$ cat src/rtl/mul_div_unit.sv
// Iterative unsigned multiplier / restoring divider, one bit per cycle.
// Latency: WIDTH+1 edges from accepting start to done (2 edges for divide by zero).
// Backpressure: none; start is ignored while busy, and results hold until the next completion.
module mul_div_unit #(
    parameter int WIDTH = 16
) (
    input  logic             clk,
    input  logic             rst_n,
    input  logic             start,
    input  logic             op,
    input  logic [WIDTH-1:0] a,
    input  logic [WIDTH-1:0] b,
    output logic             busy,
    output logic             done,
    output logic [WIDTH-1:0] result_lo,
    output logic [WIDTH-1:0] result_hi,
    output logic             dbz
);

    localparam int CW = (WIDTH > 1) ? $clog2(WIDTH) : 1;
    localparam logic [CW-1:0] LAST_STEP = CW'(WIDTH - 1);

    typedef enum logic [1:0] {
        IDLE = 2'd0,
        RUN  = 2'd1,
        DONE = 2'd2
    } state_t;

    state_t           state_q, state_d;
    logic [CW-1:0]    cnt_q, cnt_d;
    logic             op_q, op_d;
    logic [WIDTH-1:0] opb_q, opb_d;
    logic [WIDTH-1:0] hi_q, hi_d;
    logic [WIDTH-1:0] lo_q, lo_d;
    logic [WIDTH-1:0] res_lo_q, res_lo_d;
    logic [WIDTH-1:0] res_hi_q, res_hi_d;
    logic             dbz_q, dbz_d;

    // Datapath for one iteration; hi_q/lo_q hold {partial product, multiplier}
    // for multiply and {partial remainder, dividend/quotient} for divide.
    logic [WIDTH:0]   mul_sum;
    logic [WIDTH:0]   div_shift;
    logic             div_ge;
    logic [WIDTH-1:0] div_rem;
    logic [WIDTH-1:0] step_hi;
    logic [WIDTH-1:0] step_lo;

    always_comb begin
        mul_sum   = {1'b0, hi_q} + (lo_q[0] ? {1'b0, opb_q} : '0);
        div_shift = {hi_q, lo_q[WIDTH-1]};
        div_ge    = (div_shift >= {1'b0, opb_q});
        div_rem   = div_shift[WIDTH-1:0] - opb_q;
        if (op_q) begin
            step_hi = div_ge ? div_rem : div_shift[WIDTH-1:0];
            step_lo = {lo_q[WIDTH-2:0], div_ge};
        end else begin
            step_hi = mul_sum[WIDTH:1];
            step_lo = {mul_sum[0], lo_q[WIDTH-1:1]};
        end
    end

    always_comb begin
        state_d  = state_q;
        cnt_d    = cnt_q;
        op_d     = op_q;
        opb_d    = opb_q;
        hi_d     = hi_q;
        lo_d     = lo_q;
        res_lo_d = res_lo_q;
        res_hi_d = res_hi_q;
        dbz_d    = dbz_q;
        unique case (state_q)
            IDLE: begin
                if (start) begin
                    op_d    = op;
                    opb_d   = b;
                    hi_d    = '0;
                    lo_d    = a;
                    cnt_d   = '0;
                    state_d = RUN;
                end
            end
            RUN: begin
                if (op_q && (opb_q == '0)) begin
                    // Divide by zero: no iterations, dividend passes through as remainder.
                    res_lo_d = '1;
                    res_hi_d = lo_q;
                    dbz_d    = 1'b1;
                    state_d  = DONE;
                end else begin
                    hi_d  = step_hi;
                    lo_d  = step_lo;
                    cnt_d = cnt_q + CW'(1);
                    if (cnt_q == LAST_STEP) begin
                        res_lo_d = step_lo;
                        res_hi_d = step_hi;
                        dbz_d    = 1'b0;
                        state_d  = DONE;
                    end
                end
            end
            DONE: begin
                state_d = IDLE;
            end
            default: begin
                state_d = IDLE;
            end
        endcase
    end

    always_ff @(posedge clk or negedge rst_n) begin
        if (!rst_n) begin
            state_q  <= IDLE;
            cnt_q    <= '0;
            op_q     <= 1'b0;
            opb_q    <= '0;
            hi_q     <= '0;
            lo_q     <= '0;
            res_lo_q <= '0;
            res_hi_q <= '0;
            dbz_q    <= 1'b0;
        end else begin
            state_q  <= state_d;
            cnt_q    <= cnt_d;
            op_q     <= op_d;
            opb_q    <= opb_d;
            hi_q     <= hi_d;
            lo_q     <= lo_d;
            res_lo_q <= res_lo_d;
            res_hi_q <= res_hi_d;
            dbz_q    <= dbz_d;
        end
    end

    assign busy      = (state_q == RUN) || (state_q == DONE);
    assign done      = (state_q == DONE);
    assign result_lo = res_lo_q;
    assign result_hi = res_hi_q;
    assign dbz       = dbz_q;

endmodule
$ cat config.mk
export PLATFORM = asap7
export DESIGN_NAME = mul_div_unit
export DESIGN_NICKNAME = d
export VERILOG_FILES = /design/src/rtl/mul_div_unit.sv
export SDC_FILE = /design/constraint.sdc
export NUM_CORES = 1
export LEC_CHECK = 0
export BUFFER_PORTS_ARGS = -buffer_cell BUFx2_ASAP7_75t_R
export CAP_MARGIN = 10
export CORE_AREA = 0.5 0.5 15.4 15.6
export CORNER = TC
export CTS_CLUSTER_DIAMETER = 40
export DETAILED_ROUTE_END_ITERATION = 10
export DIE_AREA = 0 0 15.9 16.1
export PLACE_DENSITY = 0.72
export SLEW_MARGIN = 10
export SYNTH_ARGS = -nofsm -noshare
export SYNTH_HDL_FRONTEND = slang
export SYNTH_SLANG_ARGS = --single-unit
$ cat constraint.sdc
# times in ps, capacitances in fF
create_clock -name clk -period 580 [get_ports clk]
set_clock_uncertainty 10 [all_clocks]
set_input_delay 87 -clock clk [delete_from_list [all_inputs] [get_ports clk]]
set_output_delay 87 -clock clk [all_outputs]
set_load 0.5 [all_outputs]
==> metrics.txt, run 1 <==
status=completed; Tightest Pin Transition=between 200 and 250 ps; WS Path Type=reg2reg; Async SR Flop Fraction=between 90% and 100%; area grow syn2layout=10.0%; Gate power share=between 70% and 80%; Reg power frac=23.0%; vias=between 8000 and 9000; Sw Share=between 40% and 50%; post-CTS setup buffers=0; Startpoint Class=flip-flop; Final Setup Violations=0; die span in y=about 16 um; Unique masters post-synth=between 40 and 50; Total Die Area=about 260 sq um; shortest period the worst path allows=just over 500 ps; DP HPWL=about 1700 um; number of global-route vias before repair=between 7000 and 8000; # DRC=0; clock sink count=88; Clock Path Buffers=2; leak pwr=a little under 80 nW; DRT iter0 DRCs=289; setup total negative slack=0 ps; final hold slack=approximately 21 ps; die width=approximately 16 um; clock root cell=BUFx4; num rows=between 50 and 60; Req. time, crit path=620 ps; Fin. Hold Viols=0; GRT overflow=0; Worst EP arrival=551 ps; WHS Path Cells=2; post-synthesis sequential area ratio=a little under a third; largest net degree at the start of global routing=slightly below 90; Ant. Diodes=0; First-pass DRT Iterations=4; top cell type's share of synthesized area=~31%; Mapped Cells=~840; max_cap viols=0; Multi-input gate area=~65 sq um; Resized cells post-CTS=0; GP Congestion=between 0.5 and 0.6; flops & latches, synth=88; Post-Place Cells=roughly 1100; fmax=a little under 2000 MHz; YS warnings=1; M4 wire length=263 um; core area=221 sq um; Hold Crit Class=in2reg; # hold bufs at CTS=0; WL/cell=2.24 um; CTS tree=built; largest cells by area after synthesis=DFFASRHQNx1, XNOR2x2, AO21x1; CTS Buf Count=9; Cell Area, Synth=between 100 and 150 sq um; H-tree levels=3; clock share of power=5.9%; CP Max Fanout=17; post-route ant nets=0; RSZ-0062 raised after global routing=no; fillcell total=1201; Int Power=around 0.0011 W; IO Port Bufs=70; headroom to the max-slew limit=28.7%; leading area contributor after synthesis=DFFASRHQNx1; P_sw=0.000886 W; Register Area=~33 sq um; Initial Util=49.0%; Final #Nets=a little under 1000; clk slew on worst S/H paths=33 ps; I/O pin count=71; layout cell share with drive strength beyond 1=between 30% and 40%; WL final=about 2400 um; first-pass GRT wire length=around 3700 um; routed vias/inst=7.71; Clk Latency, worst-skew pair=71 ps; max-slew violation count=0; crit end category=flip-flop; worst ir drop on vdd=4020 uV; Syn Area/Cell=around 0.13 sq um; M3 WL=around 1200 um; final non-filler cell total=~1100; period utilization=around 88%; GRT Total Usage=a little under an eighth; Pwr Density=between 15000 and 20000 mW/mm^2; Synth Flop Type=DFFASRHQNx1; M2 wire length=about 920 um; R2R cell count=9
==> sequential cells by signal (all words and copies together), names as in the netlist <==
register,flops
hi_q,16
lo_q,16
opb_q,16
op_q,1
result_hi,16
result_lo,16
dbz,1
cnt_q,4
state_q,2
==> final timing paths <==
path	from	end	slack, ps
max	hi_q[4]$_DFFE_PN0P_	result_hi[9]$_DFFE_PN0P_	70
min	b[6]	opb_q[6]$_DFFE_PN0P_	21
max reg2reg	hi_q[4]$_DFFE_PN0P_	result_hi[9]$_DFFE_PN0P_	70
min reg2reg	result_lo[1]$_DFFE_PN0P_	result_lo[1]$_DFFE_PN0P_	46
max in group asynchronous	rst_n	hi_q[13]$_DFFE_PN0P_	462
min in group asynchronous	rst_n	opb_q[3]$_DFFE_PN0P_	22
==> placed cells by master (no fill, tap or decap), types with 9 or more instances in the layout <==
cell and n:
DFFASRHQNx1 88, OA21x2 35, OR2x2 22, AO32x1 17, AND3x1 30, OR4x1 11, BUFx2 69, OAI21x1 15
AOI21x1 33, XNOR2x2 56, BUFx4 9, OR3x1 29, AO21x1 85, INVx1 80, OA211x2 25, NAND2x1 41
TIEHIx1 88, BUFx3 25, AO22x1 13, AND4x1 9, AOI22x1 15, AND2x2 44, NOR2x1 46, AO221x1 11
==> through the flow <==
stage / instance area, sq um / utilization, % / power (W) / setup WS (ps)
after floorplan: 112 / - / 0.00170 / 20.3
after global placement: 117 / 53.0 / 0.00185 / 83.8
after detailed placement: 117 / 53.0 / 0.00186 / 74.6
after CTS: 119 / 53.9 / 0.00197 / 72.8
after global routing: 119 / 53.9 / 0.00205 / 51.1
final: 119 / 53.9 / 0.00198 / 69.7
==> power by group through the flow <==
stage	logic [W]	registers, W	clock network [W]
final	0.00141	0.000455	0.000116
after global routing	0.00146	0.000463	0.000123
after CTS	0.00140	0.000453	0.000118
after detailed placement	0.00140	0.000459	0
after global placement	0.00139	0.000459	0
after floorplan	0.00131	0.000387	0
==> worst max-delay path, stage by stage (launching register included) <==
cell and delay [ps]:
DFFASRHQNx1 110, INVx1 41, AO22x1 35, AO32x1 30, AO21x1 48, AO221x1 86
AND5x1 43, OA221x2 35, AO32x1 34, AOI21x1 13
==> cells by family (layout without fill, tap and decap cells) <==
group	Yosys count	count (layout)	synth area share [%]
compound gates	274	274	29.0
simple gates	250	250	21.2
buf+inv	152	192	8.52
flops	88	88	30.9
xor+xnor	64	64	9.52
fa+ha+maj	6	6	0.863
other cells	1	88	0.0405
==> layout make-up <==
cell class / count / share of cell area [%]
Timing Repair Buffer: 95 / 6.19
Clock buffer: 9 / 0.772
Tie cell: 88 / 3.24
Multi-Input combinational cell: 594 / 55.0
Clock inverter: 7 / 1.03
Sequential cell: 88 / 28.0
Inverter: 81 / 2.99
Tap cell: 110 / 2.70
==> per-layer routing <==
metal  up-vias  GRT usage, %  part of all wire, %
M4          52          1.80                   11
M1        3072             -                    -
M5           0          2.15                  1.5
M2        4576          29.9                   38
M7           -             0                    0
M6           0             0                    0
M3         563          22.3                   49
==> synth_stat cells, types with 15 or more instances <==
master	instances
DFFASRHQNx1	88
AO21x1	85
INVx1	80
BUFx2	56
XNOR2x2	56
NOR2x1	46
AND2x2	44
NAND2x1	41
OA21x2	35
AOI21x1	33
AND3x1	30
OR3x1	29
OA211x2	25
OR2x2	22
AO32x1	17
AOI22x1	15
OAI21x1	15
No activity file was read; power rests on OpenSTA's default activity.
==> run 2, diff against run 1 <==
--- a/config.mk
+++ b/config.mk
@@ -7,12 +7,12 @@
 export LEC_CHECK = 0
 export BUFFER_PORTS_ARGS = -buffer_cell BUFx2_ASAP7_75t_R
 export CAP_MARGIN = 10
-export CORE_AREA = 0.5 0.5 15.4 15.6
+export CORE_AREA = 0.5 0.5 14.7 14.9
 export CORNER = TC
 export CTS_CLUSTER_DIAMETER = 40
 export DETAILED_ROUTE_END_ITERATION = 10
-export DIE_AREA = 0 0 15.9 16.1
-export PLACE_DENSITY = 0.72
+export DIE_AREA = 0 0 15.2 15.4
+export PLACE_DENSITY = 0.78
 export SLEW_MARGIN = 10
 export SYNTH_ARGS = -nofsm -noshare
 export SYNTH_HDL_FRONTEND = slang
==> run 2 against run 1 <==
  * Combinational power about the same
  * Critical endpoint is now result_hi[4]$_DFFE_PN0P_
  * Critical path type unchanged
  * Worst hold slack got worse by 1.4 ps
  * Largest power group unchanged
  * Setup slack better by 2.2 ps
  * Routed wire length about the same
==> metrics.txt, run 2 (synthesized netlist as in run 1, its figures left out) <==
clock sink count=88 (unchanged); first-pass GRT wire length=3780 um (+1.1%); Ant. Diodes=0 (unchanged); Total Die Area=234 sq um (-8.6%); I/O pin count=71 (unchanged); # hold bufs at CTS=0 (unchanged); fmax=1970 MHz (+0.44%); Register Area=33.4 sq um (unchanged); Fin. Hold Viols=0 (unchanged); setup total negative slack=0 ps (unchanged); P_sw=0.000891 W (+0.57%); final core occ=58.9% (+5.0 points); R2R Setup Slk=72 ps (+2 ps); Int Power=0.00110 W (+0.53%); r2r endpoint=result_hi[4]$_DFFE_PN0P_; max-slew violation count=0 (unchanged); num rows=53 (-3.6%); shortest period the worst path allows=508 ps (-2.22 ps); final hold slack=19.8 ps (-1.39 ps); hold endpoint=opb_q[11]$_DFFE_PN0P_; WHS Path Cells=2 (unchanged); RSZ-0062 raised after global routing=no; Initial Util=53.4% (+4.4 points); cell area after layout=119 sq um (+0.29%); clock root cell=BUFx4; GP Congestion=0.599 (+2.6%); largest net degree at the start of global routing=48 (-46%); R2R cell count=9 (unchanged); number of global-route vias before repair=7312 (+3.3%); clock share of power=5.9% (about the same); Req. time, crit path=619 ps (about the same); leak pwr=79.7 nW (+0.76%); # DRC=0 (unchanged); clk slew on worst S/H paths=34 ps (+2 ps); headroom to the max-slew limit=48.1% (+19 points); max_cap viols=0 (unchanged); routed vias/inst=7.67 (-0.53%); DRT iter0 DRCs=321 (+11%); Sw Share=44.8% (about the same); CTS tree=built; vias=8227 (-0.44%); Area after DPL=117 sq um (+0.27%); Pwr Density=16700 mW/mm^2 (+0.25%); CTS Buf Count=9 (unchanged); period utilization=87.6% (-0.38 points); DP HPWL=1770 um (+1.1%); reg2reg start=opb_q[11]$_DFFE_PN0P_; PnR Total Power=0.00199 W (+0.55%); Clk Latency, worst-skew pair=71 ps (about the same); crit end category=flip-flop; H-tree levels=3 (unchanged); GRT overflow=0 (unchanged); WL/cell=2.24 um (about the same); Final #Nets=1000 (+0.50%); Clock Path Buffers=2 (unchanged); die width=15.2 um (-4.4%); Worst Hold Launch=b[11]; WS Path Type=reg2reg; First-pass DRT Iterations=4 (unchanged); Startpoint Class=flip-flop; layout cell share with drive strength beyond 1=33.5% (+0.35 points); Reg power frac=22.4% (-0.6 points); IO Port Bufs=70 (unchanged); most frequent cells in the layout=DFFASRHQNx1, TIEHIx1, AO21x1; Resized cells post-CTS=0 (unchanged); Gate power share=71.8% (+0.7 points); fillcell total=1109 (-7.7%); Tightest Pin Transition=166 ps (-61.9 ps); Final Setup Violations=0 (unchanged); GRT Total Usage=12.5% (+1.1 points); area grow syn2layout=10.4%; Hold Crit Class=in2reg; WL final=2400 um (about the same); die span in y=15.4 um (-4.3%); worst ir drop on vdd=4310 uV (+7.3%); post-CTS setup buffers=0 (unchanged); core area=202 sq um (-8.2%); status=completed; post-route ant nets=0 (unchanged); Multi-input gate area=65.5 sq um (unchanged); CP Max Fanout=17 (unchanged); Worst EP arrival=547 ps (-3 ps)
## run 2: cell count changes in the layout (fill, tap and decap cells not counted)
cell	previous run	this run
INVx8	2	1
BUFx3	25	30
CKINVDCx5p33	1	0
INVx4	2	0
CKINVDCx6p67	0	1
INVx5	0	2
INVx6	1	2
## run 2: how the worst max path moves through the flow
stage | startpoint | endpoint | slack, ps | depth (start not counted)
CTS | opb_q[11]$_DFFE_PN0P_ | result_hi[4]$_DFFE_PN0P_ | 82 | 9
detailed placement | opb_q[11]$_DFFE_PN0P_ | result_hi[4]$_DFFE_PN0P_ | 86 | 9
floorplan | lo_q[0]$_DFFE_PN0P_ | result_hi[9]$_DFFE_PN0P_ | 20 | 15
global route | opb_q[11]$_DFFE_PN0P_ | result_hi[4]$_DFFE_PN0P_ | 62 | 9
global placement | opb_q[11]$_DFFE_PN0P_ | result_hi[4]$_DFFE_PN0P_ | 93 | 9
finish | opb_q[11]$_DFFE_PN0P_ | result_hi[4]$_DFFE_PN0P_ | 72 | 9
## run 2: layout make-up
cell class	count	area share (%)
timing repair buffer	100	6.54
sequential	88	28.0
clock buffer	9	0.770
multi-input combinational	594	54.9
tap	106	2.59
inverter	81	2.98
clock inverter	7	1.05
tie	88	3.23
## run 2: power groups by stage
| stage | registers [W] | logic [W] | clock network, W |
|---|---|---|---|
| 3_5_place_dp | 0.000448 | 0.00142 | 0 |
| 5_1_grt | 0.000451 | 0.00149 | 0.000124 |
| 3_3_place_gp | 0.000447 | 0.00141 | 0 |
| 4_1_cts | 0.000442 | 0.00142 | 0.000118 |
| 2_1_floorplan | 0.000387 | 0.00131 | 0 |
| 6_report | 0.000445 | 0.00143 | 0.000117 |
## run 2: worst max-delay path, cell delays in order, from the launching register on
cell and delay (ps):
DFFASRHQNx1 102, XNOR2x1 41, AND4x1 44, AND4x2 43, AND2x4 22, AO221x1 80
AND5x1 59, AOI211x1 18, AO32x1 46, AOI21x1 15
## run 2: layer usage
metal	global-route usage [%]	vias up	wire length, um
M2	31.2	4548	875
M3	25.5	549	1220
M1	-	3081	-
M6	0	0	0
M5	2.26	0	38
M4	2.29	49	274
M7	0	-	0
## run 2: per-stage QoR
step | worst slack, ps | std cells
global route | 62.5 | 1073
finish | 71.9 | 1073
detailed placement | 85.7 | 1057
CTS | 81.7 | 1073
floorplan | 20.3 | 922
global placement | 92.6 | 1057
==> run 3, diff against run 2 <==
--- a/config.mk
+++ b/config.mk
@@ -5,13 +5,14 @@
 export SDC_FILE = /design/constraint.sdc
 export NUM_CORES = 1
 export LEC_CHECK = 0
+export ABC_AREA = 1
 export BUFFER_PORTS_ARGS = -buffer_cell BUFx2_ASAP7_75t_R
 export CAP_MARGIN = 10
-export CORE_AREA = 0.5 0.5 14.7 14.9
+export CORE_AREA = 0.5 0.5 15 15.2
 export CORNER = TC
 export CTS_CLUSTER_DIAMETER = 40
 export DETAILED_ROUTE_END_ITERATION = 10
-export DIE_AREA = 0 0 15.2 15.4
+export DIE_AREA = 0 0 15.5 15.7
 export PLACE_DENSITY = 0.78
 export SLEW_MARGIN = 10
 export SYNTH_ARGS = -nofsm -noshare
==> run 3 against run 2 <==
  * Count of clock-buffer cells in the layout grew 4
  * First-iteration DRC count is 50% lower
  * Flip-flop and latch count unchanged
==> metrics.txt, run 3 <==
M2 wire length=881 um (+0.69%); CTS Buf Count=9 (unchanged); status=completed; Crit path top cell by count=OAI21x1; crit end category=flip-flop; most frequent cells in the layout=INVx1, NOR2x1, NAND2x1; setup total negative slack=0 ps (unchanged); GP Congestion=0.579 (-3.3%); critical path's top delay family=compound AO/OA/AOI/OAI gates; CP Cell Sequence=INVx1 > NAND2x1 > INVx2 > FAx1 > INVx1 > AOI21x1 > OAI21x1 > OAI21x1 > INVx1 > OAI21x1 > XOR2x2 > NOR2x1 > NOR2x1 > NOR3x1 > OAI21x1; Initial Util=54.0% (+0.57 points); # hold bufs at CTS=0 (unchanged); YS warnings=1 (unchanged); period utilization=78.6% (-9.0 points); flops & latches, synth=88 (unchanged); fillcell total=1133 (+2.2%); Final Setup Violations=0 (unchanged); Clk Latency, worst-skew pair=68 ps (-3 ps); WL final=2330 um (-3.2%); DRT iter0 DRCs=159 (-50%); fmax=2190 MHz (+11%); clk slew on worst S/H paths=29 ps (-6 ps); Async SR Flop Fraction=100% (unchanged); CP Max Fanout=6 (-11); IO Port Bufs=70 (unchanged); die width=15.5 um (+2.0%); post-route ant nets=0 (unchanged); vias=8296 (+0.84%); die span in y=15.7 um (+1.9%); CTS tree=built; area grow syn2layout=8.84%; Clock Path Buffers=2 (unchanged); Req. time, crit path=617 ps (-2 ps); Mapped Cells=935 (+12%); Total Die Area=243 sq um (+4.0%); M4 wire length=222 um (-19%); num rows=54 (+1.9%); GRT Total Usage=11.8% (-0.70 points); shortest period the worst path allows=456 ps (-52.1 ps); routed vias/inst=7.05 (-8.1%); Syn Area/Cell=0.121 sq um (-6.3%); Ant. Diodes=0 (unchanged); largest net degree at the start of global routing=71 (+48%); GRT overflow=0 (unchanged); first-pass GRT wire length=3720 um (-1.6%); Startpoint Class=flip-flop; post-CTS setup buffers=0 (unchanged); Synth Flop Type=DFFASRHQNx1; Unique masters post-synth=43 (-10%); H-tree levels=3 (unchanged); RSZ-0062 raised after global routing=no; leading area contributor after synthesis=DFFASRHQNx1; post-synthesis sequential area ratio=29.4% (-1.5 points); WS Path Type=reg2reg; Tightest Pin Transition=236 ps (+69.6 ps); layout cell share with drive strength beyond 1=20.5% (-13 points); R2R Setup Slk=124 ps (+52 ps); Slowest Stage Delay on Critical Path=84 ps (-18 ps); # DRC=0 (unchanged); max-slew violation count=0 (unchanged); core area=210 sq um (+3.8%); Worst EP arrival=493 ps (-54 ps); M3 WL=1170 um (-4.2%); most common cell after layout, fill and taps aside=INVx1; most frequent cell after synthesis=INVx1; DP HPWL=1820 um (+3.2%); number of global-route vias before repair=7511 (+2.7%); headroom to the max-slew limit=26.3% (-22 points); WP buf/inv=4 (+4); clock sink count=88 (unchanged); max layer used=M5; Slowest cell on crit path=DFFASRHQNx1; clock root cell=BUFx4; Cell Area, Synth=113 sq um (+4.9%); max_cap viols=0 (unchanged); Fin. Hold Viols=0 (unchanged); Hold Crit Class=in2reg; largest cells by area after synthesis=DFFASRHQNx1, OAI21x1, NOR2x1; top cells by count, synth=INVx1, NOR2x1, NAND2x1, AO21x1, DFFASRHQNx1; First-pass DRT Iterations=4 (unchanged); top cell type's share of synthesized area=29.4% (-1.5 points); I/O pin count=71 (unchanged); WL/cell=1.98 um (-12%); Final #Nets=1102 (+10%); Resized cells post-CTS=0 (unchanged)
run 3: changes by cell type after synthesis, moves of 17 or more:
cell and delta:
INVx1 +70, OR2x2 -20, OAI21x1 +71, XNOR2x2 -46, BUFx2 -34, NAND2x1 +63
AO32x1 -17, OR3x1 -20, AND3x1 -17, NOR2x1 +62, XOR2x2 +17, OA21x2 -24
AOI21x1 +25
run 3: layer usage:
metal	vias up	GRT usage (%)
M1	3190	-
M3	492	24.2
M6	0	0
M7	-	0
M4	70	1.73
M2	4544	29.1
M5	0	2.53
run 3: cells by family (layout without fill, tap and decap cells):
group | after synthesis | in the layout | share of synthesized area [%]
other | 1 | 88 | 0.0386
AOI/OAI and AO/OA | 293 | 293 | 28.8
buffers and inverters | 207 | 254 | 10.3
DFF | 88 | 88 | 29.4
and+or+nand+nor | 310 | 310 | 26.3
xor gates and xnor gates | 34 | 34 | 4.82
adders and majority gates | 2 | 2 | 0.360
run 3: path summary, 6_finish.rpt:
kind,from,depth (start not counted),to
max,opb_q[0]$_DFFE_PN0P_,15,result_hi[10]$_DFFE_PN0P_
min,b[7],2,opb_q[7]$_DFFE_PN0P_
max reg2reg,opb_q[0]$_DFFE_PN0P_,15,result_hi[10]$_DFFE_PN0P_
min reg2reg,result_hi[3]$_DFFE_PN0P_,1,result_hi[3]$_DFFE_PN0P_
max in group asynchronous,rst_n,2,opb_q[9]$_DFFE_PN0P_
min in group asynchronous,rst_n,1,dbz$_DFFE_PN0P_
run 3: area by class of cell:
| cell class | instances | area (sq um) | area share (%) |
|---|---|---|---|
| multi-input combinational | 639 | 68.3 | 55.3 |
| clock inverter | 3 | 0.277 | 0.224 |
| timing repair buffer | 80 | 5.99 | 4.85 |
| inverter | 158 | 7.06 | 5.72 |
| tie | 88 | 3.85 | 3.12 |
| tap | 108 | 3.15 | 2.55 |
| sequential | 88 | 33.4 | 27.0 |
| clock buffer | 13 | 1.47 | 1.19 |
run 3: stage by stage:
| stage | instance area (sq um) | std cells | hold slack [ps] | worst slack (ps) | util (%) |
|---|---|---|---|---|---|
| floorplan | 117 | 1022 | 45.8 | 177 | - |
| global placement | 122 | 1161 | 49.6 | 136 | 57.9 |
| detailed placement | 122 | 1161 | 48.7 | 127 | 57.9 |
| CTS | 123 | 1177 | 24.0 | 127 | 58.7 |
| global route | 123 | 1177 | 19.7 | 104 | 58.7 |
| finish | 123 | 1177 | 24.5 | 124 | 58.7 |
Power of run 3 is left out: the tool's default activity adds up to more than one toggle a clock period on the data nets, which glitch-free logic cannot reach.
